This run uses the IHP SG13G2 PDK with a modified .lib file. The gates' delay, capacitance and power values were changed, so the results differ from those of the original IHP SG13G2. The other PDK files (.lef, .gds, wire RC) are unchanged.

File: config.mk
export PLATFORM = ihp-sg13g2
export DESIGN_NAME = fetch_sequencer
export DESIGN_NICKNAME = d
export VERILOG_FILES = /design/src/rtl/fetch_sequencer.sv
export SDC_FILE = /design/constraint.sdc
export NUM_CORES = 1
export LEC_CHECK = 0
export BUFFER_PORTS_ARGS = -buffer_cell sg13g2_buf_2
export CORE_AREA = 18 18 202 205
export CTS_BUF_LIST = sg13g2_buf_4
export DETAILED_ROUTE_END_ITERATION = 8
export DIE_AREA = 0 0 220 223
export LIB_FILES = /design/modified/sg13g2_stdcell_typ_1p20V_25C.lib
export PLACE_DENSITY_LB_ADDON = 0.2
export SLEW_MARGIN = 25
export SYNTH_ARGS = -nofsm -noshare
export SYNTH_HDL_FRONTEND = slang
export SYNTH_SLANG_ARGS = --single-unit
export TNS_END_PERCENT = 50
File: constraint.sdc
create_clock -name clk -period 4.6 [get_ports clk]
set_input_delay 0.46 -clock clk [delete_from_list [all_inputs] [get_ports clk]]
set_output_delay 0.46 -clock clk [all_outputs]
set_load 0.005 [all_outputs]
File: src/rtl/fetch_sequencer.sv
// Instruction fetch sequencer: owns the PC, buffers fetched words with their PCs in a
// small FIFO for decode, handles redirects and halts on the branch-to-self word.
// Optional `FETCH_STEP_EN adds a `step` input that gates fetch to one per rising edge.
module fetch_sequencer #(
    parameter logic [31:0] RESET_PC  = 32'h0000_0000,
    parameter int          DEPTH     = 2,
    parameter logic [31:0] HALT_WORD = 32'hEAFF_FFFE,
    parameter int          CNT_W     = 16
) (
    input  logic             clk,
    input  logic             reset_n,
`ifdef FETCH_STEP_EN
    input  logic             step,
`endif
    input  logic             start,
    input  logic             stop,
    output logic [31:0]      imem_addr,
    input  logic [31:0]      imem_rd,
    output logic [31:0]      instr_out,
    output logic [31:0]      instr_pc,
    output logic             instr_valid,
    input  logic             instr_ready,
    input  logic             redirect,
    input  logic [31:0]      redirect_pc,
    output logic             halted,
    output logic [CNT_W-1:0] fetch_count
);
    localparam int AW = $clog2(DEPTH);
    localparam logic [AW:0]   CNT_ONE = (AW+1)'(1);
    localparam logic [AW:0]   CNT_MAX = (AW+1)'(DEPTH);
    localparam logic [AW-1:0] PTR_ONE = AW'(1);

    typedef enum logic [1:0] {IDLE, RUN, HALT} state_t;
    typedef struct packed {
        logic [31:0] word;
        logic [31:0] pc;
    } entry_t;

    state_t      state;
    logic [31:0] pc;
    entry_t      fifo_mem [DEPTH];
    logic [AW-1:0] rd_ptr, wr_ptr;
    logic [AW:0]   count;

    logic pop, push, step_req, hit_halt, slot_free;

    assign pop       = instr_valid & instr_ready;
    // A full FIFO can still accept a push when the head is leaving this cycle.
    assign slot_free = (count < CNT_MAX) | pop;
    assign push      = (state == RUN) & ~stop & ~redirect & slot_free & step_req;
    assign hit_halt  = push & (imem_rd == HALT_WORD);

`ifdef FETCH_STEP_EN
    logic step_q, step_pend;
    assign step_req = (step & ~step_q) | step_pend;

    // An edge that cannot be served yet (FIFO full, not RUN) waits here.
    always_ff @(posedge clk or negedge reset_n) begin
        if (!reset_n) begin
            step_q    <= 1'b0;
            step_pend <= 1'b0;
        end else begin
            step_q <= step;
            if (redirect) step_pend <= 1'b0;
            else          step_pend <= step_req & ~push;
        end
    end
`else
    assign step_req = 1'b1;
`endif

    always_ff @(posedge clk or negedge reset_n) begin
        if (!reset_n) begin
            state       <= IDLE;
            pc          <= RESET_PC;
            fetch_count <= '0;
        end else begin
            if (push && fetch_count != '1)
                fetch_count <= fetch_count + CNT_W'(1);
            if (redirect) begin
                state <= RUN;
                pc    <= {redirect_pc[31:2], 2'b00};
            end else begin
                case (state)
                    IDLE: if (start && !stop) state <= RUN;
                    RUN: begin
                        if (stop)          state <= IDLE;
                        else if (hit_halt) state <= HALT;
                        else if (push)     pc    <= pc + 32'd4;
                    end
                    HALT:    ;
                    default: state <= IDLE;
                endcase
            end
        end
    end

    // Redirect flushes everything, including an entry popped in the same cycle.
    always_ff @(posedge clk or negedge reset_n) begin
        if (!reset_n) begin
            rd_ptr <= '0;
            wr_ptr <= '0;
            count  <= '0;
        end else if (redirect) begin
            rd_ptr <= '0;
            wr_ptr <= '0;
            count  <= '0;
        end else begin
            if (push) wr_ptr <= wr_ptr + PTR_ONE;
            if (pop)  rd_ptr <= rd_ptr + PTR_ONE;
            case ({push, pop})
                2'b10:   count <= count + CNT_ONE;
                2'b01:   count <= count - CNT_ONE;
                default: ;
            endcase
        end
    end

    always_ff @(posedge clk) begin
        if (push) fifo_mem[wr_ptr] <= '{word: imem_rd, pc: pc};
    end

    assign imem_addr   = pc;
    assign instr_valid = (count != '0);
    assign instr_out   = instr_valid ? fifo_mem[rd_ptr].word : 32'h0;
    assign instr_pc    = instr_valid ? fifo_mem[rd_ptr].pc   : 32'h0;
    assign halted      = (state == HALT);
endmodule

File: ihp-sg13g2_excerpts/config.mk
# Some lines of ihp-sg13g2/config.mk
# The design's config.mk overrides what is set with ?=.
export DONT_USE_CELLS += \
sg13g2_lgcp_1 \
sg13g2_sighold \
sg13g2_slgcp_1 \
sg13g2_dfrbp_2
export CORE_MARGIN ?= 17.5
export PLACE_DENSITY ?= 0.65
export MIN_ROUTING_LAYER    ?= Metal2
export MAX_ROUTING_LAYER    ?= Metal5
File: ihp-sg13g2_excerpts/tech.lef
# Some lines of ihp-sg13g2/lef/sg13g2_tech.lef
LAYER Metal1
  TYPE ROUTING ;
  DIRECTION HORIZONTAL ;
  PITCH 0.42 ;
  WIDTH 0.16 ;
END Metal1
LAYER Metal2
  TYPE ROUTING ;
  DIRECTION VERTICAL ;
  PITCH 0.48 ;
  WIDTH 0.20 ;
END Metal2
LAYER Metal3
  TYPE ROUTING ;
  DIRECTION HORIZONTAL ;
  PITCH 0.42 ;
  WIDTH 0.20 ;
END Metal3
LAYER Metal4
  TYPE ROUTING ;
  DIRECTION VERTICAL ;
  PITCH 0.48 ;
  WIDTH 0.20 ;
END Metal4
LAYER Metal5
  TYPE ROUTING ;
  DIRECTION HORIZONTAL ;
  PITCH 0.42 ;
  WIDTH 0.20 ;
END Metal5
# Some lines of ihp-sg13g2/lef/sg13g2_stdcell.lef
SITE CoreSite
  CLASS CORE ;
  SIZE 0.48 BY 3.78 ;
END CoreSite
File: ihp-sg13g2_excerpts/setRC.tcl
# Some lines of ihp-sg13g2/setRC.tcl
# kohm/um and pF/um, for estimates until the routed wires are extracted.
set_layer_rc -layer Metal2 -resistance 2.53519E-03 -capacitance 1.69121E-04
set_layer_rc -layer Metal3 -resistance 1.54329E-03 -capacitance 1.82832E-04
set_layer_rc -layer Metal4 -resistance 6.31424E-04 -capacitance 1.66454E-04
set_layer_rc -layer Metal5 -resistance 6.84051E-04 -capacitance 8.57431E-05
set_wire_rc -signal -resistance 2.07259E-03 -capacitance 1.73072E-04
set_wire_rc -clock -resistance 2.48603E-03 -capacitance 1.44812E-04
File: ihp-sg13g2_excerpts/modified/cells.lib
/* modified .lib (not the original values) */
/* Excerpt of the modified library that the flow read. It holds, for a selection of cell families,
   the type with the most instances after synthesis of the first run. Some cells of the worst setup
   path after layout of the first run are included. Some of that path's arcs have their delay table,
   with only the index points near the path's slews and loads. The other tables are samples, cut to
   their first index points. Everything else is left out. */
/* /design/modified/sg13g2_stdcell_typ_1p20V_25C.lib (modified) */
library (sg13g2_stdcell_typ_1p20V_25C) {
  delay_model : table_lookup;
  capacitive_load_unit (1,pf);
  leakage_power_unit : "1pW";
  time_unit : "1ns";
  voltage_unit : "1V";
  nom_voltage : 1.2;
  power_lut_template (POWER_7x7ds1) {
    variable_1 : input_transition_time;
    variable_2 : total_output_net_capacitance;
  }
  lu_table_template (TIMING_DELAY_7x7ds1) {
    variable_1 : input_net_transition;
    variable_2 : total_output_net_capacitance;
  }
  power_lut_template (passive_POWER_7x1ds1) {
    variable_1 : input_transition_time;
  }
  cell (sg13g2_a21oi_1) {
    area : 9.072;
    cell_leakage_power : 43.5013;
    pin (Y) {
      direction : "output";
      function : "!((A1*A2)+B1)";
      timing () {
        related_pin : "A1";
        timing_sense : negative_unate;
        timing_type : combinational;
        cell_rise (TIMING_DELAY_7x7ds1) {
          index_1 ("0.0186, 0.0966, 0.174");
          index_2 ("0.001, 0.0234, 0.039");
          values ( \
            "0.0731799, 0.278777, 0.419228", \
            "0.113331, 0.329413, 0.470526", \
            "0.135309, 0.371985, 0.514894" \
          );
        }
      }
    }
    pin (A1) {
      direction : "input";
      capacitance : 0.00283308;
    }
    pin (A2) {
      direction : "input";
      capacitance : 0.00286652;
    }
    pin (B1) {
      direction : "input";
      capacitance : 0.00270559;
    }
  }
  cell (sg13g2_and2_1) {
    area : 9.072;
    cell_leakage_power : 63.3006;
    pin (X) {
      direction : "output";
      function : "(A*B)";
      timing () {
        related_pin : "A";
        timing_sense : positive_unate;
        timing_type : combinational;
        cell_rise (TIMING_DELAY_7x7ds1) {
          index_1 ("0.0186, 0.0966");
          index_2 ("0.001, 0.0234");
          values ( \
            "0.0855238, 0.174256", \
            "0.127048, 0.217036" \
          );
        }
      }
    }
    pin (A) {
      direction : "input";
      capacitance : 0.00172894;
    }
    pin (B) {
      direction : "input";
      capacitance : 0.00172456;
    }
  }
  cell (sg13g2_buf_1) {
    area : 7.2576;
    cell_leakage_power : 76.1187;
    pin (X) {
      direction : "output";
      function : "A";
      timing () {
        related_pin : "A";
        timing_sense : positive_unate;
        timing_type : combinational;
        cell_rise (TIMING_DELAY_7x7ds1) {
          index_1 ("0.0966, 0.174, 0.3294, 0.6408");
          index_2 ("0.001, 0.0234, 0.039");
          values ( \
            "0.145205, 0.261149, 0.337531", \
            "0.181629, 0.298863, 0.3751", \
            "0.232589, 0.354732, 0.430825", \
            "0.301098, 0.435764, 0.511205" \
          );
        }
      }
    }
    pin (A) {
      direction : "input";
      capacitance : 0.00208232;
    }
  }
  cell (sg13g2_buf_2) {
    area : 9.072;
    pin (X) {
      direction : "output";
      function : "A";
      timing () {
        related_pin : "A";
        timing_sense : positive_unate;
        timing_type : combinational;
        cell_rise (TIMING_DELAY_7x7ds1) {
          index_1 ("0.174, 0.3294");
          index_2 ("0.001, 0.0468");
          values ( \
            "0.206033, 0.333251", \
            "0.267386, 0.402005" \
          );
        }
      }
    }
    pin (A) {
      direction : "input";
      capacitance : 0.00240972;
    }
  }
  cell (sg13g2_dfrbpq_1) {
    area : 48.9888;
    cell_leakage_power : 183.786;
    pin (Q) {
      direction : "output";
      function : "IQ";
      timing () {
        related_pin : "CLK";
        timing_sense : non_unate;
        timing_type : rising_edge;
        cell_rise (TIMING_DELAY_7x7ds1) {
          index_1 ("0.0186, 0.0966");
          index_2 ("0.0234, 0.039, 0.0648, 0.108");
          values ( \
            "0.352274, 0.421146, 0.53542, 0.725492", \
            "0.412926, 0.481983, 0.595687, 0.785885" \
          );
        }
      }
    }
    pin (CLK) {
      direction : "input";
      capacitance : 0.00210496;
      internal_power () {
        rise_power (passive_POWER_7x1ds1) {
          index_1 ("0.0186, 0.0966, 0.174");
          values ( \
            "0.00673855, 0.0065029, 0.00651901" \
          );
        }
      }
    }
    pin (D) {
      direction : "input";
      capacitance : 0.00107891;
    }
    pin (RESET_B) {
      direction : "input";
      capacitance : 0.00386586;
    }
    ff (IQ,IQN) {
      clear : "RESET_B'";
      clocked_on : "CLK";
      next_state : "D";
    }
  }
  cell (sg13g2_inv_1) {
    area : 5.4432;
    cell_leakage_power : 22.6812;
    pin (Y) {
      direction : "output";
      function : "!(A)";
      timing () {
        related_pin : "A";
        timing_sense : negative_unate;
        timing_type : combinational;
        cell_rise (TIMING_DELAY_7x7ds1) {
          index_1 ("0.0186, 0.0966");
          index_2 ("0.001, 0.0234, 0.039");
          values ( \
            "0.0368108, 0.151965, 0.229365", \
            "0.0713018, 0.228008, 0.308492" \
          );
        }
      }
    }
    pin (A) {
      direction : "input";
      capacitance : 0.00255203;
    }
  }
  cell (sg13g2_mux2_1) {
    area : 18.144;
    cell_leakage_power : 169.974;
    pin (X) {
      direction : "output";
      function : "(!S*A0)+(S*A1)";
      timing () {
        related_pin : "A0";
        timing_sense : positive_unate;
        timing_type : combinational;
        cell_rise (TIMING_DELAY_7x7ds1) {
          index_1 ("0.0186, 0.0966");
          index_2 ("0.001, 0.0234");
          values ( \
            "0.120532, 0.228273", \
            "0.174713, 0.282962" \
          );
        }
      }
      internal_power () {
        related_pin : "S";
        rise_power (POWER_7x7ds1) {
          index_1 ("0.0186, 0.0966");
          index_2 ("0.001, 0.0234");
          values ( \
            "0.00544606, 0.00567442", \
            "0.00539126, 0.00560804" \
          );
        }
      }
    }
    pin (A0) {
      direction : "input";
      capacitance : 0.00272494;
    }
    pin (A1) {
      direction : "input";
      capacitance : 0.00282692;
    }
    pin (S) {
      direction : "input";
      capacitance : 0.0049493;
    }
  }
  cell (sg13g2_nand2_1) {
    area : 7.2576;
    cell_leakage_power : 47.1224;
    pin (Y) {
      direction : "output";
      function : "!(A*B)";
      timing () {
        related_pin : "A";
        timing_sense : negative_unate;
        timing_type : combinational;
        cell_fall (TIMING_DELAY_7x7ds1) {
          index_1 ("0.174, 0.3294");
          index_2 ("0.001, 0.0234");
          values ( \
            "0.118391, 0.362156", \
            "0.150001, 0.462879" \
          );
        }
      }
      internal_power () {
        related_pin : "B";
        rise_power (POWER_7x7ds1) {
          index_1 ("0.0186, 0.0966, 0.174");
          index_2 ("0.001, 0.0234");
          values ( \
            "0.000978257, 0.00105225", \
            "0.000901751, 0.000983979", \
            "0.000960095, 0.000953052" \
          );
        }
      }
    }
    pin (A) {
      direction : "input";
      capacitance : 0.00245304;
    }
    pin (B) {
      direction : "input";
      capacitance : 0.0025314;
    }
  }
  cell (sg13g2_nor2_1) {
    area : 7.2576;
    cell_leakage_power : 30.6817;
    pin (Y) {
      direction : "output";
      function : "!(A+B)";
      timing () {
        related_pin : "A";
        timing_sense : negative_unate;
        timing_type : combinational;
        cell_rise (TIMING_DELAY_7x7ds1) {
          index_1 ("0.0186, 0.0966");
          index_2 ("0.001, 0.0234, 0.039");
          values ( \
            "0.0453037, 0.18675, 0.283712", \
            "0.0708594, 0.220363, 0.317651" \
          );
        }
      }
    }
    pin (A) {
      direction : "input";
      capacitance : 0.00297987;
    }
    pin (B) {
      direction : "input";
      capacitance : 0.00286068;
    }
  }
  cell (sg13g2_o21ai_1) {
    area : 9.072;
    cell_leakage_power : 68.3856;
    pin (Y) {
      direction : "output";
      function : "!((A1+A2)*B1)";
      timing () {
        related_pin : "A1";
        timing_sense : negative_unate;
        timing_type : combinational;
        cell_rise (TIMING_DELAY_7x7ds1) {
          index_1 ("0.0186, 0.0966, 0.174");
          index_2 ("0.001, 0.0234");
          values ( \
            "0.082215, 0.275061", \
            "0.117278, 0.314919", \
            "0.140077, 0.349031" \
          );
        }
      }
    }
    pin (A1) {
      direction : "input";
      capacitance : 0.00293325;
    }
    pin (A2) {
      direction : "input";
      capacitance : 0.00290632;
    }
    pin (B1) {
      direction : "input";
      capacitance : 0.00279238;
    }
  }
  cell (sg13g2_or2_1) {
    area : 9.072;
    cell_leakage_power : 56.2985;
    pin (X) {
      direction : "output";
      function : "(A+B)";
      timing () {
        related_pin : "A";
        timing_sense : positive_unate;
        timing_type : combinational;
        cell_rise (TIMING_DELAY_7x7ds1) {
          index_1 ("0.0186, 0.0966, 0.174");
          index_2 ("0.001, 0.0234, 0.039");
          values ( \
            "0.0817317, 0.177394, 0.240372", \
            "0.135619, 0.232041, 0.295095", \
            "0.170371, 0.268053, 0.331048" \
          );
        }
      }
    }
    pin (A) {
      direction : "input";
      capacitance : 0.00180219;
    }
    pin (B) {
      direction : "input";
      capacitance : 0.0016769;
    }
  }
  cell (sg13g2_tiehi) {
    area : 7.2576;
    cell_leakage_power : 39.4849;
    pin (L_HI) {
      direction : "output";
      function : "1";
    }
  }
  cell (sg13g2_xnor2_1) {
    area : 14.5152;
    cell_leakage_power : 91.5405;
    pin (Y) {
      direction : "output";
      function : "!(A^B)";
      timing () {
        related_pin : "A";
        timing_sense : non_unate;
        timing_type : combinational;
        cell_rise (TIMING_DELAY_7x7ds1) {
          index_1 ("0.0186, 0.0966");
          index_2 ("0.001, 0.0234, 0.039");
          values ( \
            "0.0582038, 0.199464, 0.295691", \
            "0.0876734, 0.233884, 0.330501" \
          );
        }
      }
    }
    pin (A) {
      direction : "input";
      capacitance : 0.00449743;
    }
    pin (B) {
      direction : "input";
      capacitance : 0.00407065;
    }
  }
}
(results with the modified .lib)
After elaboration in Yosys (flattened, before gate mapping) --
Memories as Yosys holds them, arrays and structs flattened. Index checks and enable logic that the tools add are counted. W data, S select, Z words.
Word-level totals: register bits 54, memory bits (writable) 128, bits of input ports 70, logic and storage cells 64, memories kept 1
Memory list:
- fifo_mem | words 2, bits a word 64, rd ports 1, clocked after memory_dff 0, write ports 1, RTL line 41 | entry_t fifo_mem [DEPTH];
Cells by class: add/sub/neg operators 6, $lt $le $gt $ge 1, eq/ne operators 11, mux-type cells 20, bitwise gates (word level) 8, reduce and logical (&&, ||, !) cells 11
Operators with widths (number):
- $mux W32 | 7
- $add A32 B3 Y32 const B | 1
- $eq A32 B32 Y1 const B | 1
- $add A16 B1 Y16 const B | 1
- $ne A16 B16 Y1 const B | 1
- $mux W2 | 5
- $reduce_bool A2 Y1 | 4
- $mux W1 | 6
- $pmux W2 S3 | 1
- $and A1 B1 Y1 | 5
- $eq A2 B1 Y1 const B | 2
- $eq A2 B2 Y1 const B | 2
- $ne A2 B2 Y1 const B | 2
- $ne A4 B4 Y1 const B | 1
- $pmux W2 S2 | 1
- $reduce_and A4 Y1 | 1
- $ne A3 B3 Y1 const B | 1
- $reduce_and A3 Y1 | 1
- $reduce_bool A3 Y1 | 1
- $add A1 B1 Y1 const B | 2
- $add A2 B1 Y2 const B | 1
- $logic_and A1 B1 Y1 | 2
- $logic_not A2 Y1 | 1
- $lt A2 B2 Y1 const B | 1
- 5 further kinds | 6

Longest topological paths before layout --
Gate-level depths: netlist of the first run.
depth after elaboration 9, mapped depth 10, depth with buffers taken out 6

Least setup slack after synthesis of the first run --
Ideal clock, no wire load.
path type input -> register, from input port imem_rd[28], to register pc[18], in the netlist imem_addr[18], library setup time 244 ps, arrival time 1991 ps, required time 4356 ps, slack 2366 ps, stages 8, buffers on the path 3, cell sequence nand2b_1 nor4_1 nand4_1 buf_2 or2_1 buf_8 buf_2 a221oi_1
Between the ends: longest elaborated chain between the ends 4
RTL lines:
- start: declaration | RTL line 18 | input logic [31:0] imem_rd,
- $eq A32 B32 Y1 | RTL line 51 | assign hit_halt = push & (imem_rd == HALT_WORD);
- $and A1 B1 Y1 | RTL line 51
- $ne A2 B2 Y1 (no source line)
- $reduce_and A4 Y1 (no source line)
- end signal: assignment | RTL line 82 | pc <= {redirect_pc[31:2], 2'b00};
- end signal: assignment | RTL line 89 | else if (push) pc <= pc + 32'd4;
- end: declaration | RTL line 40 | logic [31:0] pc;
No other way between the ends. A chain may end at the register's enable or synchronous reset.

Final worst setup path of the first run --
from register rd_ptr, to output port instr_out[21]
Between the ends: longest elaborated chain between the ends 2
RTL lines:
- start: declaration | RTL line 42 | logic [AW-1:0] rd_ptr, wr_ptr;
- start signal: assignment | RTL line 110 | if (pop) rd_ptr <= rd_ptr + PTR_ONE;
- $mem_v2 Z2 W64
- $mux W32 | RTL line 125 | assign instr_out = instr_valid ? fifo_mem[rd_ptr].word : 32'h0;
- end: declaration | RTL line 19 | output logic [31:0] instr_out,
No other way between the ends.

The excerpt's cells in the synthesized netlist of the first run --
Cells by type:
- dfrbpq_1 | number 176, area of all instances 8622.0 um^2
- mux2_1 | number 121, area of all instances 2195.4 um^2
- nand2_1 | number 105, area of all instances 762.0 um^2
- a21oi_1 | number 80, area of all instances 725.8 um^2
- buf_1 | number 41, area of all instances 297.6 um^2
- o21ai_1 | number 36, area of all instances 326.6 um^2
- nor2_1 | number 26, area of all instances 188.7 um^2
- inv_1 | number 23, area of all instances 125.2 um^2
- buf_2 | number 19, area of all instances 172.4 um^2
- and2_1 | number 14, area of all instances 127.0 um^2
- xnor2_1 | number 10, area of all instances 145.2 um^2
- or2_1 | number 7, area of all instances 63.5 um^2
- tiehi | number 1, area of all instances 7.3 um^2
- other types (25) | number 224, area of all instances 2626.9 um^2
- total | number 883, area of all instances 16385.5 um^2

Worst setup path after layout of the first run, arc by arc --
Extracted parasitics: loads include the wires, and delays are computed at the effective capacitance, not at the whole load.
Launch: path type register -> output, launch clock arrival 0.7518 ns
Arc by arc:
- dfrbpq_1 | timing arc CLK -> Q, edges rise -> rise, input wire delay 0.0000 ns, input slew 0.0776 ns, fanout 8, output load 0.0565 pF, arc delay 0.5423 ns
- buf_1 | timing arc A -> X, edges rise -> rise, input wire delay 0.0043 ns, input slew 0.3708 ns, fanout 5, output load 0.0380 pF, arc delay 0.4361 ns
- buf_1 | timing arc A -> X, edges rise -> rise, input wire delay 0.0007 ns, input slew 0.2825 ns, fanout 5, output load 0.0235 pF, arc delay 0.3383 ns
- buf_1 | timing arc A -> X, edges rise -> rise, input wire delay 0.0003 ns, input slew 0.1814 ns, fanout 8, output load 0.0253 pF, arc delay 0.3105 ns
- nand2_1 | timing arc A -> Y, edges rise -> fall, input wire delay 0.0002 ns, input slew 0.1923 ns, fanout 1, output load 0.0037 pF, arc delay 0.1525 ns
- a21oi_1 | timing arc A1 -> Y, edges fall -> rise, input wire delay 0.0000 ns, input slew 0.1113 ns, fanout 1, output load 0.0094 pF, arc delay 0.1998 ns
- buf_2 | timing arc A -> X, edges rise -> rise, input wire delay 0.0002 ns, input slew 0.1805 ns, fanout 1, output load 0.0093 pF, arc delay 0.2316 ns
At the end point: arrival time 2.9687 ns, required time 4.1400 ns, slack 1.1713 ns

(results with the modified .lib)
==> flow_summary.json, run 1 <==
{
  "status": "finished, violations left",
  "violations": "max-fanout violations",
  "fin_crit_ns": 3.43,
  "leakage_nw": 634,
  "power_frac_seq_pct": 62.5,
  "ant_nets": 0,
  "fin_skew_ns": 0.0138,
  "avgSynthCellArea_um2": 18.6,
  "cp.required_ns": 4.14,
  "grt_max_degree": 17,
  "drv_fanout": 1,
  "core_um2": 34000,
  "ys_warn_count": 1,
  "cap_viol_max_count": 0,
  "via_count": 7135,
  "port_buffers": 177,
  "synthTopCellsByArea": "dfrbpq_1 53%, mux2_1 13%, nand2_1 4.7%, a21oi_1 4.4%, nand2b_1 4.0%",
  "cts_sinks": 176,
  "cp_slowest_cell": "dfrbpq_1",
  "synth_top_area_share_pct": 52.6,
  "grt_usage_pct": 8.92,
  "cp-start-kind": "register",
  "root_buffer": "buf_4",
  "drt_iter0_drc": 308,
  "slew_headroom_pct": 67.2,
  "path_cells": "buf_1 > buf_1 > buf_1 > nand2_1 > a21oi_1 > buf_2",
  "post_drt_wl_per_cell_um": 25.8,
  "grt_pass1_wl_mm": 50.6,
  "hold_class": "in2reg",
  "ys_ff_latch": 176,
  "power_frac_clock_pct": 23.4,
  "via_per_inst": 5.51,
  "fin_nets": 1350,
  "antenna_cells": 0,
  "ir_drop_v": 0.00346,
  "synth_seq_area_share_pct": 52.6,
  "clkLatencyLatePin_ns": 0.76,
  "drive_gt1_share_pct": 18.5,
  "area_delta_synth_final_pct": 22.8,
  "rows": 49,
  "initial_utilization_pct": 48.2,
  "setup_slack_ns": 1.17,
  "die_x_um": 220,
  "power.total_mw": 2.69,
  "fin_tns_setup_ns": 0,
  "numCtsBuffers": 49,
  "max_freq_ghz": 0.292,
  "min_period_over_period_pct": 74.5,
  "worstSetupPathType": "reg2out",
  "synthCells": 883,
  "htree_num_levels": 5,
  "ff2ff_setup_slack_ns": 1.71,
  "clk_pin_slew_ns": 0.08,
  "die_area_um2": 49100,
  "drtPass1Iterations": 4,
  "wirelength_mm": 33.4,
  "pwr-share-comb_pct": 14.1,
  "p_int_mw": 2.03,
  "dieHeight_um": 223,
  "crit_path_end_kind": "output port",
  "holdWs_ns": 0.0680,
  "final_max_slew_viol_count": 0,
  "overflow": 0,
  "rsz0062_at_grt": "no",
  "clock_tree.buffer_depth": 3,
  "tapCellCount": 0,
  "setup_viol": 0,
  "io_pins": 184,
  "hold_viol": 0,
  "antenna_found_initial": 0,
  "dp_hpwl_mm": 25.5,
  "post-place-ws_ns": 1.25,
  "power_density_nw_per_um2": 134,
  "crit_top_cell": "buf_1",
  "remaining_drc_errors": 0,
  "final_area_um2": 20100,
  "yosysTopAreaCell": "dfrbpq_1",
  "placed_area_um2": 18500,
  "gp_congestion": 0.539,
  "cp_max_fo": 8,
  "slowest_delay_ns": 0.54,
  "synth.distinct_cells": 38,
  "worst_slew_pin_slew_ns": 0.821,
  "switching_share_pct": 24.7,
  "cts-resized-gates": 0,
  "syn-cell-area_um2": 16400,
  "fill_cells": 1782,
  "grt_pass1_vias": 7452,
  "tritoncts": "done",
  "arrival_ns": 2.97,
  "switching_power_uw": 666
}
## cell usage after synthesis (all sizes together)
cell type / instances
a21o: 4
a21oi: 81
a221oi: 14
a22oi: 8
and2: 14
and3: 13
and4: 6
buf: 91
dfrbpq: 176
inv: 23
mux2: 122
nand2: 105
nand2b: 73
nand3: 18
nand4: 15
nor2: 27
nor2b: 8
nor3: 12
nor4: 10
o21ai: 36
or2: 7
or3: 2
or4: 4
tiehi: 1
tielo: 1
xnor2: 10
xor2: 2
## per-stage QoR
step,utilization [%],instances
2_1_floorplan,-,1009
3_3_place_gp,54.5,1179
3_5_place_dp,54.5,1179
4_1_cts,57.9,1267
5_1_grt,59.2,1294
6_report,59.2,1294
## cells in the final DEF (no fill, tap or decap), types with 49 or more instances in the layout
| cell type | instances |
|---|---|
| buf_2 | 181 |
| dfrbpq_1 | 176 |
| tiehi | 124 |
| mux2_1 | 121 |
| nand2_1 | 105 |
| a21oi_1 | 80 |
| buf_1 | 80 |
| nand2b_1 | 72 |
| dlygate4sd3_1 | 50 |
| buf_4 | 49 |
## what timing repair did
item                                   in CTS  in global routing
endpoints found under the hold margin      25                 47
hold buffers                               23                 27
setup buffers                               0                  0
## layout make-up
cell class,count,area (µm²),area share [%]
Clock inverter,16,87.1,0.433
Inverter,23,125,0.622
Clock buffer,49,711,3.54
Timing Repair Buffer,311,3040,15.1
Tie cell,128,929,4.62
Multi-Input combinational cell,591,6600,32.8
Sequential cell,176,8620,42.9
## power by group through the flow
| stage | sequential (mW) | combinational, mW | clock, mW |
|---|---|---|---|
| 2_1_floorplan | 1.65 | 0.248 | 0 |
| 3_3_place_gp | 1.70 | 0.349 | 0 |
| 3_5_place_dp | 1.71 | 0.358 | 0 |
| 4_1_cts | 1.69 | 0.374 | 0.646 |
| 5_1_grt | 1.71 | 0.437 | 0.709 |
| 6_report | 1.68 | 0.380 | 0.630 |
## state kept, by name (all words and copies together), names as in the netlist
register     flops
state            2
rd_ptr           1
imem_addr       30
fetch_count     16
count            2
fifo_mem       124
wr_ptr           1
## critical path: cells and delay by family (launching register included)
kind	cells	cell delay [ns]
AOI/OAI and AO/OA	1	0.20
buffers and inverters	4	1.32
DFF	1	0.54
and+or+nand+nor	1	0.15
## final timing paths
path,start,to,depth (start not counted)
setup / recovery,rd_ptr,instr_out[21],6
hold / removal,redirect_pc[10],imem_addr[10],3
setup reg to reg,state[0],fifo_mem[0][20],7
hold reg to reg,fetch_count[7],fetch_count[7],1
max in group asynchronous,reset_n,imem_addr[5],5
min in group asynchronous,reset_n,imem_addr[18],2
## logic make-up (layout without fill, tap and decap cells)
kind of cell | Yosys count | count (layout) | share of synthesized area [%]
buffers and inverters | 114 | 399 | 6.99
multiplexers | 122 | 122 | 13.5
AND/OR/NAND/NOR | 314 | 314 | 17.1
other | 2 | 128 | 0.0886
XOR/XNOR | 12 | 12 | 1.06
AO/OA/AOI/OAI | 143 | 143 | 8.59
flip-flops | 176 | 176 | 52.6
## metal layers
layer	wire length, µm	vias up	global-route usage (%)
Metal1	-	3835	-
Metal2	17800	3208	21.8
Metal3	15200	92	14.6
Metal4	440	0	0.0274
Metal5	0	-	0
No activity file was read; power rests on OpenSTA's default activity.
==> run 2: changes to the inputs <==
==> constraint.sdc (replaced) <==
create_clock -name clk -period 3.11 [get_ports clk]
set_input_delay 0.311 -clock clk [delete_from_list [all_inputs] [get_ports clk]]
set_output_delay 0.311 -clock clk [all_outputs]
set_load 0.005 [all_outputs]
(results with the modified .lib)
==> run 2 against run 1 <==
The run still ends with max-fanout violations unresolved. Wire length is 2.7% higher. Cell area is 2.5% higher. Core utilization is 1.5 points higher. Count of clock-buffer cells in the layout stayed put. Critical path depth is 5 higher. Largest power group unchanged.
==> flow_summary.json, run 2 (same netlist as run 1, synthesis figures left out) <==
{
  "top_register": "fifo_mem",
  "largest_reg_flops": 124,
  "status": "finished, violations left",
  "initial_utilization_pct": 48.2,
  "htree_num_levels": 5,
  "cap_viol_max_count": 0,
  "grt_usage_pct": 9.25,
  "area_delta_synth_final_pct": 25.9,
  "die_x_um": 220,
  "core_um2": 34000,
  "tritoncts": "done",
  "dieHeight_um": 223,
  "hold_viol": 0,
  "rows": 49,
  "drt-metal2-wl_mm": 18.7,
  "power.total_mw": 4.01,
  "ir_drop_v": 0.00309,
  "clk_pin_slew_ns": 0.08,
  "worstSetupPathType": "in2reg",
  "slew_headroom_pct": 82.9,
  "clock_tree.buffer_depth": 3,
  "cp-start-kind": "input pin",
  "clkLatencyLatePin_ns": 0.76,
  "dp_cells": 1192,
  "fill_cells": 1769,
  "final_common_cell": "buf_2",
  "drv_fanout": 1,
  "min_period_over_period_pct": 93.2,
  "worst_slew_pin_slew_ns": 0.428,
  "cts_sinks": 176,
  "leakage_nw": 614,
  "overflow": 0,
  "wl_metal4_um": 559,
  "antenna_cells": 0,
  "grt_pass1_wl_mm": 52.6,
  "grt_pass1_vias": 7690,
  "top_usage_layer": "Metal2",
  "ant_nets": 0,
  "metal2_usage_pct": 23.2,
  "wirelength_mm": 34.3,
  "setup_viol": 0,
  "port_buffers": 177,
  "use_metal4_pct": 0,
  "via_per_inst": 5.45,
  "drive_gt1_share_pct": 19.3,
  "fin_tns_setup_ns": 0,
  "gp_congestion": 0.528,
  "fin_crit_ns": 2.90,
  "path_cells": "dlygate4sd3_1 > buf_2 > nand4_1 > nor2_1 > nand4_1 > buf_4 > nor2_1 > buf_8 > a22oi_1 > o21ai_1 > dlygate4sd3_1",
  "tapCellCount": 0,
  "power_density_nw_per_um2": 194,
  "remaining_drc_errors": 0,
  "violations": "max-fanout violations",
  "via_count": 7227,
  "slowest_delay_ns": 0.70,
  "grt.metal3_usage_pct": 14.8,
  "crit_path_end_kind": "register",
  "arrival_ns": 3.45,
  "die_area_um2": 49100,
  "hold_class": "in2reg",
  "drt_iter0_drc": 285,
  "max_freq_ghz": 0.345,
  "fin_skew_ns": 0.0165,
  "cp_max_fo": 8,
  "rsz0062_at_grt": "no",
  "drtPass1Iterations": 4,
  "root_buffer": "buf_4",
  "stdcell_count": 1325,
  "cp.required_ns": 3.66,
  "cpLargestDelayFamily": "buffers and inverters",
  "final_max_slew_viol_count": 0,
  "final_cell_mix": "188 x buf_2, 175 x dfrbpq_1, 124 x tiehi, 121 x mux2_1, 105 x nand2_1",
  "numCtsBuffers": 49,
  "io_pins": 184,
  "antenna_found_initial": 0,
  "dp_hpwl_mm": 25.7,
  "grt_max_degree": 17,
  "cp_slowest_cell": "dlygate4sd3_1",
  "dr_wl_metal3_mm": 15.1,
  "critical_path.n_buffers_inverters": 5,
  "fin_nets": 1381,
  "post_drt_wl_per_cell_um": 25.9
}
run 2: stage by stage:
stage / cell area (µm²) / setup WS (ns) / hold slack (ns) / utilization (%)
floorplan: 17300 / 0.904 / 0.412 / -
global placement: 18700 / 0.315 / 0.417 / 55.1
detailed placement: 18700 / 0.308 / 0.422 / 55.1
CTS: 20600 / 0.0331 / 0.0148 / 60.6
global route: 20600 / 0.0106 / 0.00822 / 60.7
finish: 20600 / 0.212 / 0.0455 / 60.7
run 2: final timing paths:
| check | from | endpoint | slack [ns] | cells past startpoint |
|---|---|---|---|---|
| min reg2reg | fetch_count[7] | fetch_count[7] | 0.45 | 1 |
| max | imem_rd[6] | imem_addr[13] | 0.21 | 11 |
| max reg2reg | state[0] | imem_addr[13] | 0.28 | 8 |
| min in group asynchronous | reset_n | fetch_count[11] | 0.26 | 2 |
| min | redirect_pc[24] | imem_addr[24] | 0.05 | 4 |
| max in group asynchronous | reset_n | imem_addr[30] | 2.13 | 3 |
run 2: layer usage:
layer   part of all wire, %  vias up
Metal5                0.020        -
Metal4                  1.6        2
Metal3                   44       93
Metal2                   54     3237
Metal1                    -     3895
run 2: final cells by class:
type / count / area [µm²] / area share, %
Timing Repair Buffer: 342 / 3540 / 17.2
Multi-Input combinational cell: 591 / 6610 / 32.0
Sequential cell: 176 / 8620 / 41.8
Clock buffer: 49 / 711 / 3.45
Tie cell: 128 / 929 / 4.50
Clock inverter: 16 / 87.1 / 0.422
Inverter: 23 / 125 / 0.607
run 2: worst register-to-register path: cells and delay by family (launching register included):
family	cells	stage delay (ns)
and+or+nand+nor	3	0.74
buffers and inverters	3	1.30
AOI/OAI and AO/OA	2	0.21
DFF	1	0.37
run 2: where the power goes:
part | switching [mW] | internal (mW)
registers | 0.216 | 2.28
logic | 0.280 | 0.299
clock network | 0.498 | 0.434
total | 0.995 | 3.01
run 2: timing repair:
action                                  4_1_cts  5_1_grt
setup buffers                                 0        2
cloned                                        0        0
endpoints found under the setup margin       16       37
hold endpoints to repair                     96        0
gates resized for setup                       1        9
hold buffers                                 66        0
pin swaps                                     0        1
==> run 3: changes to the inputs <==
--- a/config.mk
+++ b/config.mk
@@ -12,6 +12,7 @@
 export DIE_AREA = 0 0 220 223
 export LIB_FILES = /design/modified/sg13g2_stdcell_typ_1p20V_25C.lib
 export PLACE_DENSITY_LB_ADDON = 0.2
+export RECOVER_POWER = 25
 export SLEW_MARGIN = 25
 export SYNTH_ARGS = -nofsm -noshare
 export SYNTH_HDL_FRONTEND = slang
==> constraint.sdc (replaced) <==
create_clock -name clk -period 3.11 [get_ports clk]
set_input_delay 0.1555 -clock clk [delete_from_list [all_inputs] [get_ports clk]]
set_output_delay 0.1555 -clock clk [all_outputs]
set_load 0.005 [all_outputs]
(results with the modified .lib)
==> run 3 against run 2 <==
The flow still finishes with violations (max-fanout violations). Sequential share of layout area increased by 0.052 points. Clock power is essentially flat. Global-route usage fell by 0.054 points. Count of clock-buffer cells in the layout did not move. Setup slack better by 0.15 ns. Cell area shrank 0.12%. Clock skew up 0.0021 ns. Non-clock buffer count down 2. Critical path type is now reg2out. Largest cell class unchanged. Highest routed layer is now Metal4.
==> flow_summary.json, run 3 (same netlist as run 1, synthesis figures left out) <==
{
  "status": "finished, violations left",
  "violations": "max-fanout violations",
  "rsz0062_at_grt": "no",
  "fin_nets": 1379,
  "worst_slew_pin_slew_ns": 0.617,
  "setup_viol": 0,
  "wirelength_mm": 34.0,
  "drtPass1Iterations": 5,
  "fin_skew_ns": 0.0186,
  "ant_nets": 0,
  "numCtsBuffers": 49,
  "power_frac_clock_pct": 23.3,
  "arrival_ns": 2.59,
  "dieHeight_um": 223,
  "final_common_cell": "dfrbpq_1",
  "top_register": "fifo_mem",
  "via_per_inst": 5.48,
  "via_count": 7254,
  "path_cells": "buf_8 > buf_1 > buf_1 > nand2b_1 > a21oi_1 > buf_2",
  "grt_usage_pct": 9.20,
  "critical_path.n_buffers_inverters": 4,
  "cts_sinks": 176,
  "power_density_nw_per_um2": 194,
  "crit_top_cell": "buf_1",
  "core_um2": 34000,
  "clk_pin_slew_ns": 0.07,
  "tapCellCount": 0,
  "cp.depth": 6,
  "cp_max_fo": 8,
  "grt_pass1_vias": 7654,
  "die_x_um": 220,
  "switching_share_pct": 24.9,
  "gp_congestion": 0.531,
  "antenna_found_initial": 0,
  "hold_class": "in2reg",
  "slowest_delay_ns": 0.43,
  "post_drt_wl_per_cell_um": 25.7,
  "cp-startpoint": "rd_ptr",
  "ff2ff_setup_slack_ns": 0.43,
  "initial_utilization_pct": 48.2,
  "ir_drop_v": 0.00333,
  "setup_slack_ns": 0.363,
  "tritoncts": "done",
  "clock_tree.buffer_depth": 3,
  "worstSetupPathType": "reg2out",
  "cp.required_ns": 2.95,
  "port_buffers": 177,
  "holdWs_ns": 0.352,
  "htree_num_levels": 5,
  "rows": 49,
  "leakage_nw": 617,
  "hold_viol": 0,
  "drv_fanout": 1,
  "root_buffer": "buf_4",
  "worstSetupEndpoint": "instr_out[17]",
  "overflow": 0,
  "cp_slowest_cell": "dfrbpq_2",
  "min_period_over_period_pct": 88.3,
  "remaining_drc_errors": 0,
  "drive_gt1_share_pct": 17.2,
  "power_frac_seq_pct": 62.1,
  "grt_pass1_wl_mm": 52.4,
  "rr_worst_depth": 8,
  "crit_path_end_kind": "output port",
  "p_int_mw": 3.01,
  "cap_viol_max_count": 0,
  "fin_crit_ns": 2.75,
  "drt_iter0_drc": 268,
  "reg2reg_from": "count[1]",
  "slew_headroom_pct": 75.4,
  "final_cell_mix": "175 x dfrbpq_1, 158 x buf_2, 124 x tiehi, 121 x mux2_1",
  "io_pins": 184,
  "fin_tns_setup_ns": 0,
  "antenna_cells": 0,
  "largest_reg_flops": 124,
  "switching_power_uw": 998,
  "grt_max_degree": 17,
  "reg2reg_to": "imem_addr[22]",
  "max_freq_ghz": 0.364,
  "post-place-ws_ns": 0.244,
  "die_area_um2": 49100,
  "dp_hpwl_mm": 25.8,
  "pwr-share-comb_pct": 14.5,
  "clkLatencyLatePin_ns": 0.76,
  "final_max_slew_viol_count": 0,
  "cpLargestDelayFamily": "buffers and inverters",
  "cp-start-kind": "register",
  "area_delta_synth_final_pct": 25.7
}
-- run 3: area by class of cell --
class | instances | area [µm²]
Tie cell | 128 | 929
Timing Repair Buffer | 340 | 3520
Sequential cell | 176 | 8620
Fill cell | 1770 | 13400
Inverter | 23 | 125
Clock buffer | 49 | 711
Multi-Input combinational cell | 591 | 6610
Clock inverter | 16 | 87.1
-- run 3: per-stage QoR --
step	instance area [µm²]	power [mW]	utilization (%)	cells
3_5_place_dp	18700	3.07	55.1	1190
3_3_place_gp	18700	3.04	55.1	1190
6_report	20600	4.00	60.7	1323
4_1_cts	20600	4.04	60.8	1323
2_1_floorplan	17300	2.81	-	1009
5_1_grt	20600	4.25	60.7	1323
-- run 3: power by group through the flow --
stage / logic (mW) / clock network, mW / registers, mW
6_report: 0.582 / 0.934 / 2.49
5_1_grt: 0.666 / 1.06 / 2.53
4_1_cts: 0.593 / 0.953 / 2.49
3_5_place_dp: 0.543 / 0 / 2.53
3_3_place_gp: 0.528 / 0 / 2.51
2_1_floorplan: 0.366 / 0 / 2.44
-- run 3: how the worst min path moves through the flow --
stage	depth (start not counted)	endpoint	slack, ns	start
floorplan	2	imem_addr[20]	0.29	redirect_pc[20]
global placement	1	fetch_count[7]	0.42	fetch_count[7]
detailed placement	1	fetch_count[7]	0.43	fetch_count[7]
CTS	4	imem_addr[16]	0.31	redirect_pc[16]
global route	4	imem_addr[16]	0.25	redirect_pc[16]
finish	4	imem_addr[25]	0.35	redirect_pc[25]
-- run 3: routing by layer --
metal / global-route usage, % / routed length, µm / share of wire (%)
Metal3: 14.4 / 15000 / 44
Metal5: 0 / 0 / 0
Metal2: 23.3 / 18100 / 53
Metal4: 0.119 / 849 / 2.5
-- run 3: repair_timing --
item | 4_1_cts | 5_1_grt
pin swaps | 0 | 0
endpoints found under the setup margin | 1 | 25
setup buffers | 0 | 0
hold buffers | 68 | 0
gates resized for setup | 1 | 4
endpoints found under the hold margin | 103 | 0
-- run 3: worst reg2reg max path: stages (launching register included) --
cell and delay (ns):
dfrbpq_1 0.43, nand2b_2 0.20, nand3_1 0.18, buf_1 0.22, buf_1 0.34, or2_1 0.35, buf_1 0.34, a21oi_1 0.17
a221oi_1 0.18
